[src/rtl/music_pkg.sv]
`default_nettype none
// ----------------------------------------------------------------------------
// music_pkg : shared widths, song table entry type and sequencer states
// Revision  : 1.0
// ----------------------------------------------------------------------------
package music_pkg;

  localparam int NOTE_W   = 2;
  localparam int REST_IDX = 3;
  localparam int DUR_W    = 6;

  typedef struct packed {
    logic [NOTE_W-1:0] note;
    logic [DUR_W-1:0]  dur;
  } song_entry_t;

  typedef enum logic [2:0] {
    IDLE  = 3'd0,
    FETCH = 3'd1,
    PLAY  = 3'd2,
    GAP   = 3'd3,
    DONE  = 3'd4
  } state_t;

endpackage
`default_nettype wire

[src/rtl/song_rom.sv]
`default_nettype none
// ----------------------------------------------------------------------------
// song_rom : constant song table, combinational read indexed by step
// Revision : 1.0
// ----------------------------------------------------------------------------
module song_rom
  import music_pkg::*;
#(
  parameter int SONG_LEN = 16,
  parameter int STEP_W   = $clog2(SONG_LEN)
) (
  input  logic [STEP_W-1:0] addr_i,
  output song_entry_t       entry_o
);

  // Any index without an explicit entry reads as an end-of-song marker.
  always_comb begin
    entry_o = '{note: '0, dur: '0};
    case (addr_i)
      STEP_W'(0): entry_o = '{note: NOTE_W'(0),        dur: DUR_W'(3)};
      STEP_W'(1): entry_o = '{note: NOTE_W'(2),        dur: DUR_W'(2)};
      STEP_W'(2): entry_o = '{note: NOTE_W'(REST_IDX), dur: DUR_W'(1)};
      default:    entry_o = '{note: '0, dur: '0};
    endcase
  end

endmodule
`default_nettype wire

[src/rtl/melody_sequencer.sv]
`default_nettype none
// ----------------------------------------------------------------------------
// melody_sequencer : timed song playback driving the note mux select and mute
// Revision         : 1.0
// ----------------------------------------------------------------------------
module melody_sequencer #(
  parameter int CLK_HZ    = 25000000,
  parameter int TICK_HZ   = 64,
  parameter int NOTE_W    = 2,
  parameter int REST_IDX  = 3,
  parameter int SONG_LEN  = 16,
  parameter int DUR_W     = 6,
  parameter int GAP_TICKS = 1
) (
  input  logic                        clk,
  input  logic                        rst_n,
  input  logic                        start_i,
  input  logic                        stop_i,
  input  logic                        loop_en_i,
  output logic [NOTE_W-1:0]           note_sel_o,
  output logic                        mute_o,
  output logic                        busy_o,
  output logic                        done_o,
  output logic [$clog2(SONG_LEN)-1:0] step_o
);
  import music_pkg::*;

  localparam int DIV    = CLK_HZ / TICK_HZ;
  localparam int PRE_W  = (DIV > 1) ? $clog2(DIV) : 1;
  localparam int STEP_W = $clog2(SONG_LEN);
  localparam int GAP_W  = (GAP_TICKS > 0) ? $clog2(GAP_TICKS + 1) : 1;

  localparam logic [PRE_W-1:0]  PRE_LAST  = PRE_W'(DIV - 1);
  localparam logic [STEP_W-1:0] STEP_LAST = STEP_W'(SONG_LEN - 1);
  localparam logic [GAP_W-1:0]  GAP_LOAD  = GAP_W'(GAP_TICKS);
  localparam logic [NOTE_W-1:0] REST_NOTE = NOTE_W'(REST_IDX);

  state_t              state_q;
  logic [PRE_W-1:0]    pre_q;
  logic [DUR_W-1:0]    dur_q;
  logic [GAP_W-1:0]    gap_q;
  logic [STEP_W-1:0]   step_q;
  logic                past_end_q;
  logic [NOTE_W-1:0]   note_q;
  logic                mute_q;
  logic                busy_q;
  logic                done_q;

  song_entry_t         rom_entry;
  logic                tick;
  logic                song_end;

  song_rom #(
    .SONG_LEN (SONG_LEN),
    .STEP_W   (STEP_W)
  ) u_song_rom (
    .addr_i  (step_q),
    .entry_o (rom_entry)
  );

  assign tick = (pre_q == PRE_LAST);
  // past_end_q marks running off the last table row so the step never wraps.
  assign song_end = past_end_q || (rom_entry.dur == '0);

  always_ff @(posedge clk or negedge rst_n) begin
    if (!rst_n) begin
      state_q    <= IDLE;
      pre_q      <= '0;
      dur_q      <= '0;
      gap_q      <= '0;
      step_q     <= '0;
      past_end_q <= 1'b0;
      note_q     <= '0;
      mute_q     <= 1'b1;
      busy_q     <= 1'b0;
      done_q     <= 1'b0;
    end else if (stop_i) begin
      state_q    <= IDLE;
      pre_q      <= '0;
      dur_q      <= '0;
      gap_q      <= '0;
      step_q     <= '0;
      past_end_q <= 1'b0;
      mute_q     <= 1'b1;
      busy_q     <= 1'b0;
      done_q     <= 1'b0;
    end else begin
      done_q <= 1'b0;
      case (state_q)
        IDLE: begin
          if (start_i) begin
            state_q <= FETCH;
            busy_q  <= 1'b1;
          end
        end

        FETCH: begin
          if (song_end) begin
            if (loop_en_i) begin
              step_q     <= '0;
              past_end_q <= 1'b0;
              state_q    <= FETCH;
            end else begin
              state_q <= DONE;
              done_q  <= 1'b1;
            end
          end else begin
            note_q  <= rom_entry.note;
            mute_q  <= (rom_entry.note == REST_NOTE);
            dur_q   <= rom_entry.dur;
            pre_q   <= '0;
            state_q <= PLAY;
          end
        end

        PLAY: begin
          if (tick) begin
            pre_q <= '0;
            if (dur_q == DUR_W'(1)) begin
              mute_q <= 1'b1;
              if (GAP_TICKS > 0) begin
                gap_q   <= GAP_LOAD;
                state_q <= GAP;
              end else begin
                state_q <= FETCH;
                if (step_q == STEP_LAST) past_end_q <= 1'b1;
                else                     step_q     <= step_q + STEP_W'(1);
              end
            end else begin
              dur_q <= dur_q - DUR_W'(1);
            end
          end else begin
            pre_q <= pre_q + PRE_W'(1);
          end
        end

        GAP: begin
          if (tick) begin
            pre_q <= '0;
            if (gap_q == GAP_W'(1)) begin
              state_q <= FETCH;
              if (step_q == STEP_LAST) past_end_q <= 1'b1;
              else                     step_q     <= step_q + STEP_W'(1);
            end else begin
              gap_q <= gap_q - GAP_W'(1);
            end
          end else begin
            pre_q <= pre_q + PRE_W'(1);
          end
        end

        DONE: begin
          state_q    <= IDLE;
          busy_q     <= 1'b0;
          step_q     <= '0;
          past_end_q <= 1'b0;
        end

        default: state_q <= IDLE;
      endcase
    end
  end

  assign note_sel_o = note_q;
  assign mute_o     = mute_q;
  assign busy_o     = busy_q;
  assign done_o     = done_q;
  assign step_o     = step_q;

endmodule
`default_nettype wire
[config.mk]
export PLATFORM = ihp-sg13g2
export DESIGN_NAME = melody_sequencer
export DESIGN_NICKNAME = d
export VERILOG_FILES = /design/src/rtl/music_pkg.sv /design/src/rtl/song_rom.sv /design/src/rtl/melody_sequencer.sv
export SDC_FILE = /design/constraint.sdc
export NUM_CORES = 1
export LEC_CHECK = 0
export ABC_AREA = 1
export BUFFER_PORTS_ARGS = -buffer_cell sg13g2_buf_2
export CAP_MARGIN = 20
export CORE_UTILIZATION = 32
export CTS_CLUSTER_DIAMETER = 50
export DETAILED_ROUTE_END_ITERATION = 12
export GPL_TIMING_DRIVEN = 0
export SYNTH_ARGS = -nofsm -noshare
export SYNTH_HDL_FRONTEND = slang
export SYNTH_SLANG_ARGS = --single-unit
[constraint.sdc]
create_clock -name clk -period 3.46 [get_ports clk]
set_input_delay 0 -clock clk [delete_from_list [all_inputs] [get_ports clk]]
set_output_delay 0 -clock clk [all_outputs]
set_load 0.05 [all_outputs]
==> flow_metrics.env, run 1 <==
export IMPL_clk_pin_slew_ps=40
export IMPL_drc=0
export IMPL_firstDrtPassIters=4
export IMPL_powerDensity_mw_per_mm2=300
export IMPL_gp_congestion=0.487
export IMPL_viasPerCell=5.92
export IMPL_grt_remaining_overflow=0
export IMPL_finish_utilization_pct=36.5
export IMPL_synth_area_leaders="dfrbpq_1 49%, nand2_1 8.4%, nor2_1 7.6%"
export IMPL_hold_viol=0
export IMPL_syn2layout_area_growth_pct=8.83
export IMPL_period_needed_ps=1710
export IMPL_synthesis_area_sq_mm=0.00390
export IMPL_dr_total_vias=1878
export IMPL_seq_area_frac_synth_pct=48.9
export IMPL_critPathKind="in -> reg"
export IMPL_power_frac_seq_pct=58.6
export IMPL_numCtsBuffers=9
export IMPL_synth_top_cell_area_share_pct=48.9
export IMPL_cp_required_ps=3550
export IMPL_metal2Wirelength_microns=3510
export IMPL_p_int_uw=910
export IMPL_min_path_type="in -> reg"
export IMPL_wl_metal3_microns=2950
export IMPL_wl_per_cell_microns=20.5
export IMPL_grt_antenna_before_repair=0
export IMPL_swShare_pct=28.5
export IMPL_grt_pass1_vias=1971
export IMPL_drt_iter0_markers=99
export IMPL_dp_cells=305
export IMPL_start_util_pct=33.6
export IMPL_clk_latency_ps=230
export IMPL_grt_pass1_wl_microns=11300
export IMPL_dp_hpwl_microns=5040
export IMPL_cts_tree="done"
export IMPL_startpoint_type="input pin"
export IMPL_die_h_microns=145
export IMPL_slew_violations=0
export IMPL_wl_metal4_microns=26
export IMPL_cts_resized=0
export IMPL_synth_most_common_cell="nand2_1"
export IMPL_port_buffers=13
export IMPL_finClkSkew_ps=5.47
export IMPL_p_leak_uw=0.470
export IMPL_nets=323
export IMPL_fin_cells=317
export IMPL_synth_flop_cell="dfrbpq_1"
export IMPL_htreeDepth=3
export IMPL_setup_viol=0
export IMPL_ant_nets=0
export IMPL_fin_crit_sh_pct=49.6
export IMPL_core_sq_mm=0.0116
export IMPL_die_w_microns=145
export IMPL_cts_root_buf="buf_4"
export IMPL_rsz0062_at_grt="no"
export IMPL_gr_usage_all_layers_pct=4.60
export IMPL_worstPathMaxFanout=8
export IMPL_clock_sinks=39
export IMPL_wl_microns=6490
export IMPL_final_setup_tns_ps=0
export IMPL_worstPathArrival_ps=1800
export IMPL_drv_cap=0
export IMPL_combinationalPowerShare_pct=26.2
export IMPL_worstMarginPinSlew_ps=348
export IMPL_fillCellCount=774
export IMPL_cts_buffer_depth=2
export IMPL_ir_drop_mv=2.96
export IMPL_synth_nets=289
export IMPL_maxSlewHeadroom_pct=86.1
export IMPL_n_antenna_cell=0
export IMPL_die_area_sq_mm=0.0212
export IMPL_synth_avg_cell_area_sq_um=13.7
export IMPL_synthCells=284
export IMPL_grt_max_degree=9
export IMPL_synth_commonest_cells="45 x nand2_1, 43 x inv_1, 41 x nor2_1"
export IMPL_ys_seq_elements=39
export IMPL_drv_fanout=0
export IMPL_max_freq_ghz=0.583
export IMPL_rows=28
export IMPL_ios=14
export IMPL_cp_end_kind="flip-flop"
export IMPL_place_area_sq_mm=0.00408
export IMPL_taps=0
export IMPL_ys_types=23
export IMPL_ys_warn_count=1
export IMPL_power_clock_fraction_pct=15.3
export IMPL_p_switching_uw=363
export IMPL_synth_top_cell_by_area="dfrbpq_1"
export IMPL_postLayoutCellArea_sq_mm=0.00425
export IMPL_drive_above_1_share_pct=10.7
export IMPL_outcome="finished clean"
flip-flops by register name, summed over array words and instances, names as in the netlist:
register and flops:
note_sel_o 2, busy_o 1, past_end_q 1, step_o 4
dur_q 6, pre_q 19, gap_q 1, mute_o 1
state_q 3, done_o 1
power groups by stage:
stage | sequential [uW] | combinational, uW | clock [uW]
finish | 746 | 333 | 194
global route | 752 | 377 | 222
CTS | 746 | 335 | 203
detailed placement | 753 | 333 | 0
global placement | 751 | 319 | 0
floorplan | 778 | 213 | 0
metal layers:
layer / part of all wire [%] / vias up / global-route usage [%]
Metal2: 54 / 845 / 11.0
Metal5: 0 / - / 0
Metal4: 0.40 / 0 / 0
Metal3: 45 / 12 / 7.75
Metal1: - / 1021 / -
worst paths after layout:
| kind | to | cells after the start | start | slack, ps |
|---|---|---|---|---|
| worst max register to register | pre_q[12] | 11 | state_q[2] | 1780 |
| worst min-delay path | state_q[1] | 4 | start_i | 70 |
| max in group asynchronous | step_o[2] | 3 | rst_n | 2990 |
| worst min register to register | past_end_q | 2 | past_end_q | 290 |
| min in group asynchronous | pre_q[15] | 2 | rst_n | 120 |
| worst max-delay path | pre_q[12] | 13 | stop_i | 1750 |
cell families after synthesis:
| family | share of synthesized area, % |
|---|---|
| AND/OR/NAND/NOR | 34.5 |
| XOR/XNOR | 0.743 |
| AO/OA/AOI/OAI | 8.46 |
| buffers and inverters | 7.34 |
| flip-flops | 48.9 |
worst max-delay path, stage by stage:
cell,delay [ps]
dlygate4sd3_1,360
buf_2,120
nor2_1,140
inv_1,70
nor2_1,110
nand2_1,160
o21ai_1,70
buf_2,100
buf_1,170
inv_2,120
nand2_1,140
inv_2,110
nor3_1,120
cell type report:
type,count,area (sq um),share of cell area (%)
buffer,2,16.3,0.384
timing repair buffer,23,209,4.91
inverter,48,270,6.36
multi-input combinational,195,1710,40.2
clock buffer,9,131,3.07
sequential,39,1910,45.0
clock inverter,1,5.44,0.128
cells in the final DEF (no fill, tap or decap):
cell           Yosys  layout
inv_2              5       5
xor2_1             1       1
nor2b_1            5       5
and2_1             5       5
dfrbpq_1          39      39
a21o_1             1       1
nor3_2             1       1
nand2_2            2       2
buf_2              1      14
buf_1              1       9
dlygate4sd3_1      0       2
a21oi_1           16      16
nor3_1            22      22
o21ai_1           19      19
xnor2_1            1       1
buf_4              0       9
nor2_1            41      41
nand3b_1           2       2
nand2_1           45      45
inv_1             43      44
nand4_1            9       9
nand3_1           12      12
nor4_1             4       4
nor4_2             3       3
nand2b_1           6       6
stage by stage:
step,total power (uW),setup slack (ps),hold WS (ps)
final,1270,1750,70.6
after global routing,1350,1560,58.7
after CTS,1280,1770,56.8
after detailed placement,1090,1820,134
after global placement,1070,1810,132
after floorplan,991,2140,52.7
what timing repair did:
action	in CTS	in global routing
endpoints found under the hold margin	3	0
hold buffers	2	0
setup buffers	0	0
Power figures use the tool's default switching activity.
==> inputs of run 2 (changes only) <==
Clock period 3.46 ns to 1.5 ns, I/O delays scaled along.
==> run 2 against run 1 <==
Effect of this change:
- clock skew is essentially flat
- critical path depth is 6 lower
- combinational power up 150%
- cell count increased by 3.8%
- global-route usage up 0.13 points
- critical endpoint unchanged
- non-clock buffer count grew 12
- worst setup slack worse by 1600 ps
- register-to-register slack worse by 1600 ps
- via count grew 4.2%
- critical path type is now reg -> reg
- highest routed layer unchanged
- largest cell class unchanged
- flip-flop and latch count unchanged
==> flow_metrics.env, run 2 (synthesized netlist as in run 1, its figures left out) <==
export IMPL_dr_total_vias=1957
export IMPL_numCtsBuffers=9
export IMPL_dp_cells=305
export IMPL_powerDensity_mw_per_mm2=679
export IMPL_setup_viol=0
export IMPL_start_util_pct=33.6
export IMPL_die_w_microns=145
export IMPL_firstDrtPassIters=4
export IMPL_finClkSkew_ps=5.70
export IMPL_critPathKind="reg -> reg"
export IMPL_power_frac_seq_pct=57.5
export IMPL_p_int_uw=2130
export IMPL_grt_remaining_overflow=0
export IMPL_fin_cells=329
export IMPL_multi_input_area_sq_mm=0.00176
export IMPL_startpoint_type="flip-flop"
export IMPL_max_freq_ghz=0.732
export IMPL_layout_commonest_cell="inv_1"
export IMPL_worstPathArrival_ps=1460
export IMPL_final_cell_mix="43 x inv_1, 41 x nand2_1, 38 x nor2_1"
export IMPL_cts_root_buf="buf_4"
export IMPL_min_path_type="in -> reg"
export IMPL_cp_required_ps=1590
export IMPL_fillCellCount=755
export IMPL_grt_busiest_layer="Metal2"
export IMPL_maxSlewHeadroom_pct=90.2
export IMPL_ir_drop_mv=7.32
export IMPL_swShare_pct=29.0
export IMPL_gp_congestion=0.487
export IMPL_clk_pin_slew_ps=40
export IMPL_clock_sinks=39
export IMPL_drc=0
export IMPL_grt_max_degree=9
export IMPL_drt_iter0_markers=78
export IMPL_hold_viol=0
export IMPL_taps=0
export IMPL_slowest_delay_ps=240
export IMPL_grt_pass1_vias=2013
export IMPL_drv_cap=0
export IMPL_cp_cell_sequence="nand3_1, nor3_2, nand4_1, buf_1, nor4_1, nor2_1, nor3_1"
export IMPL_wl_microns=6850
export IMPL_grt_pass1_wl_microns=11600
export IMPL_gr_usage_all_layers_pct=4.73
export IMPL_largest_register="pre_q"
export IMPL_wl_per_cell_microns=20.8
export IMPL_ant_nets=0
export IMPL_fin_crit_sh_pct=91.1
export IMPL_cts_tree="done"
export IMPL_combinationalPowerShare_pct=27.5
export IMPL_outcome="finished clean"
export IMPL_port_buffers=13
export IMPL_power_clock_fraction_pct=15.0
export IMPL_ios=14
export IMPL_rows=28
export IMPL_use_metal3_pct=8.02
export IMPL_seq_area_sq_mm=0.00192
export IMPL_worstPathMaxFanout=5
export IMPL_holdWs_ps=69.1
export IMPL_finish_utilization_pct=38.0
export IMPL_drv_fanout=0
export IMPL_grt_antenna_before_repair=0
export IMPL_largest_reg_flops=19
export IMPL_dp_hpwl_microns=5040
export IMPL_n_antenna_cell=0
export IMPL_period_needed_ps=1370
export IMPL_core_sq_mm=0.0116
export IMPL_syn2layout_area_growth_pct=13.2
export IMPL_cts_buffer_depth=2
export IMPL_slew_violations=0
export IMPL_worstMarginPinSlew_ps=245
export IMPL_p_leak_uw=0.464
export IMPL_p_switching_uw=869
export IMPL_viasPerCell=5.95
export IMPL_htreeDepth=3
export IMPL_nets=335
export IMPL_grt_metal4_usage_pct=0
export IMPL_cp_slowest_cell="dfrbpq_1"
export IMPL_die_h_microns=145
export IMPL_metal2_usage_pct=11.3
export IMPL_die_area_sq_mm=0.0212
export IMPL_clk_latency_ps=230
export IMPL_drive_above_1_share_pct=16.4
export IMPL_cp_end_kind="flip-flop"
run 2: changes by cell type in the layout (fill, tap and decap cells not counted), sizes merged:
cell  previous run  this run
buf             32        44
run 2: layout make-up:
type | count | area share (%)
inverters | 48 | 6.24
clock inverters | 1 | 0.123
clock buffers | 9 | 2.96
plain buffers | 2 | 0.370
flip-flops and latches | 39 | 43.4
multi-input cells | 195 | 39.9
repair buffers | 35 | 7.02
run 2: final timing paths:
path	to	cells after the start	start	slack (ps)
max	pre_q[12]	7	pre_q[2]	130
min	state_q[1]	4	start_i	70
max reg2reg	pre_q[12]	7	pre_q[2]	130
min reg2reg	past_end_q	2	past_end_q	290
max in group asynchronous	step_o[0]	3	rst_n	1030
min in group asynchronous	pre_q[15]	2	rst_n	120
run 2: critical path: cells and delay by family (launching register included):
kind                   cells  cell delay [ps]
AND/OR/NAND/NOR            6              860
buffers and inverters      1              130
flip-flops                 1              240
run 2: per-layer routing:
layer   wire (microns)  vias to the layer above
Metal1               -                     1049
Metal2            3630                      886
Metal3            3150                       22
Metal4              64                        0
Metal5               0                        -
run 2: through the flow:
step                      setup WS [ps]  power (uW)  cell area (sq um)  setup TNS (ps)
after floorplan                     176        2290               3900               0
after global placement             -147        2470               4020            -644
after detailed placement           -135        2500               4080           -1680
after CTS                          12.0        2970               4310               0
after global routing              -16.9        3170               4420           -46.2
final                               134        3000               4420               0
run 2: timing repair:
action,4_1_cts,5_1_grt
setup buffers,5,7
pin swaps,3,6
endpoints found under the setup margin,21,24
gates cloned,0,0
resized for setup,4,15
hold endpoints to repair,3,0
hold buffers,2,0
run 2: power groups by stage:
stage               logic, uW  clock network, uW  registers (uW)
floorplan                 491                  0            1790
global placement          736                  0            1730
detailed placement        767                  0            1740
CTS                       784                468            1720
global route              921                513            1740
finish                    823                450            1720
==> inputs of run 3 (changes only) <==
Settings changed: CORE_MARGIN set to 20, PLACE_DENSITY set to 0.53.
==> run 3 against run 2 <==
Effect of this change:
- critical path depth grew 6
- count of clock-buffer cells in the layout did not move
- hold slack got worse by 2.1 ps
- sequential share of layout area decreased by 0.13 points
- cell area is 0.21% higher
- clock power barely moved
- first-iteration DRC count fell by 38%
- worst setup slack worse by 6.3 ps
- sequential power about the same
- critical endpoint unchanged
==> flow_metrics.env, run 3 (synthesized netlist as in run 1, its figures left out) <==
export IMPL_drt_iter0_markers=48
export IMPL_dp_hpwl_microns=5140
export IMPL_wl_microns=6880
export IMPL_worstMarginPinSlew_ps=267
export IMPL_grt_metal4_usage_pct=0
export IMPL_period_needed_ps=1370
export IMPL_n_antenna_cell=0
export IMPL_slew_violations=0
export IMPL_htreeDepth=3
export IMPL_finish_utilization_pct=38.1
export IMPL_p_leak_uw=0.457
export IMPL_cp_startpoint="stop_i"
export IMPL_critPathKind="in -> reg"
export IMPL_gr_usage_all_layers_pct=4.33
export IMPL_cp_required_ps=1590
export IMPL_setup_ws_ps=128
export IMPL_metal2_usage_pct=10.1
export IMPL_worstPathMaxFanout=8
export IMPL_die_area_sq_mm=0.0226
export IMPL_largest_reg_flops=19
export IMPL_use_metal3_pct=7.49
export IMPL_drc=0
export IMPL_ios=14
export IMPL_combinationalPowerShare_pct=27.7
export IMPL_nets=336
export IMPL_grt_pass1_wl_microns=10900
export IMPL_grt_pass1_vias=1898
export IMPL_setup_viol=0
export IMPL_worstPathArrival_ps=1470
export IMPL_dr_total_vias=1922
export IMPL_power_frac_seq_pct=57.3
export IMPL_reg2reg_depth=11
export IMPL_rows=28
export IMPL_numCtsBuffers=9
export IMPL_fillCellCount=784
export IMPL_clk_pin_slew_ps=40
export IMPL_cts_root_buf="buf_4"
export IMPL_ant_nets=0
export IMPL_layout_commonest_cell="inv_1"
export IMPL_cts_tree="done"
export IMPL_gp_congestion=0.489
export IMPL_grt_antenna_before_repair=0
export IMPL_power_clock_fraction_pct=15.0
export IMPL_port_buffers=13
export IMPL_clk_latency_ps=230
export IMPL_finClkSkew_ps=4.55
export IMPL_dp_slack_ps=-156
export IMPL_maxSlewHeadroom_pct=89.3
export IMPL_syn2layout_area_growth_pct=13.4
export IMPL_cp_end_kind="flip-flop"
export IMPL_taps=0
export IMPL_firstDrtPassIters=4
export IMPL_die_h_microns=150
export IMPL_drive_above_1_share_pct=16.1
export IMPL_final_cell_mix="43 x inv_1, 42 x nand2_1, 38 x nor2_1"
export IMPL_p_int_uw=2140
export IMPL_viasPerCell=5.82
export IMPL_wl_per_cell_microns=20.9
export IMPL_fin_crit_sh_pct=91.5
export IMPL_ir_drop_mv=5.09
export IMPL_clock_sinks=39
export IMPL_max_freq_ghz=0.729
export IMPL_grt_remaining_overflow=0
export IMPL_core_sq_mm=0.0116
export IMPL_start_util_pct=33.6
export IMPL_die_w_microns=150
export IMPL_drv_cap=0
export IMPL_r2r_start="state_q[1]"
export IMPL_grt_busiest_layer="Metal2"
export IMPL_startpoint_type="input pin"
export IMPL_cts_buffer_depth=2
export IMPL_whs_path_depth=4
export IMPL_drv_fanout=0
export IMPL_powerDensity_mw_per_mm2=679
export IMPL_outcome="finished clean"
export IMPL_grt_max_degree=9
export IMPL_hold_start="start_i"
export IMPL_hold_viol=0
export IMPL_swShare_pct=28.8
export IMPL_p_switching_uw=866
export IMPL_largest_register="pre_q"
export IMPL_min_path_type="in -> reg"
[run 3: cell count changes in the layout (fill, tap and decap cells not counted), sizes merged]
cell / before / now
buf: 44 / 45
[run 3: path summary, 6_finish.rpt]
path	endpoint	slack [ps]
setup / recovery	pre_q[12]	130
hold / removal	busy_o	70
setup reg to reg	pre_q[12]	140
hold reg to reg	past_end_q	300
max in group asynchronous	step_o[0]	1040
min in group asynchronous	pre_q[18]	130
[run 3: power groups by stage]
| stage | clock network, uW | registers, uW | logic (uW) |
|---|---|---|---|
| floorplan | 0 | 1790 | 491 |
| CTS | 466 | 1720 | 792 |
| finish | 450 | 1720 | 832 |
| global route | 501 | 1740 | 922 |
| detailed placement | 0 | 1740 | 764 |
| global placement | 0 | 1730 | 747 |
[run 3: final cells by class]
cell class,instances,area (sq um),share of cell area [%]
Sequential cell,39,1910,43.2
Multi-Input combinational cell,195,1760,39.8
Timing Repair Buffer,36,323,7.30
Inverter,48,276,6.23
Clock buffer,9,131,2.95
Buffer,2,18.1,0.410
Clock inverter,1,5.44,0.123
[run 3: stage by stage]
| step | std cells | hold WS [ps] | setup TNS, ps | power, uW | cell area (sq um) |
|---|---|---|---|---|---|
| after global routing | 330 | 64.2 | -1.29 | 3160 | 4430 |
| after floorplan | 284 | 52.7 | 0 | 2290 | 3900 |
| after CTS | 321 | 60.1 | 0 | 2980 | 4300 |
| final | 330 | 67.0 | 0 | 3000 | 4430 |
| after detailed placement | 305 | 135 | -1790 | 2500 | 4080 |
| after global placement | 297 | 133 | -865 | 2480 | 4020 |
[run 3: timing repair]
action	in CTS	in global routing
hold buffers	2	0
hold endpoints to repair	3	0
gates resized for setup	6	15
setup endpoints to repair	22	24
pin swaps	3	8
cloned	0	0
setup buffers	4	9
[run 3: per-layer routing]
layer | wire [microns] | part of all wire [%]
Metal3 | 3190 | 46
Metal4 | 31 | 0.45
Metal2 | 3650 | 53
Metal5 | 0 | 0
[run 3: critical path, stage by stage]
cell	delay [ps]
dlygate4sd3_1	360
buf_2	120
nor2_2	100
inv_1	70
nor2_2	90
nand2_2	100
o21ai_1	50
buf_2	100
buf_4	130
inv_4	60
nand2_2	70
inv_2	90
nor3_1	120
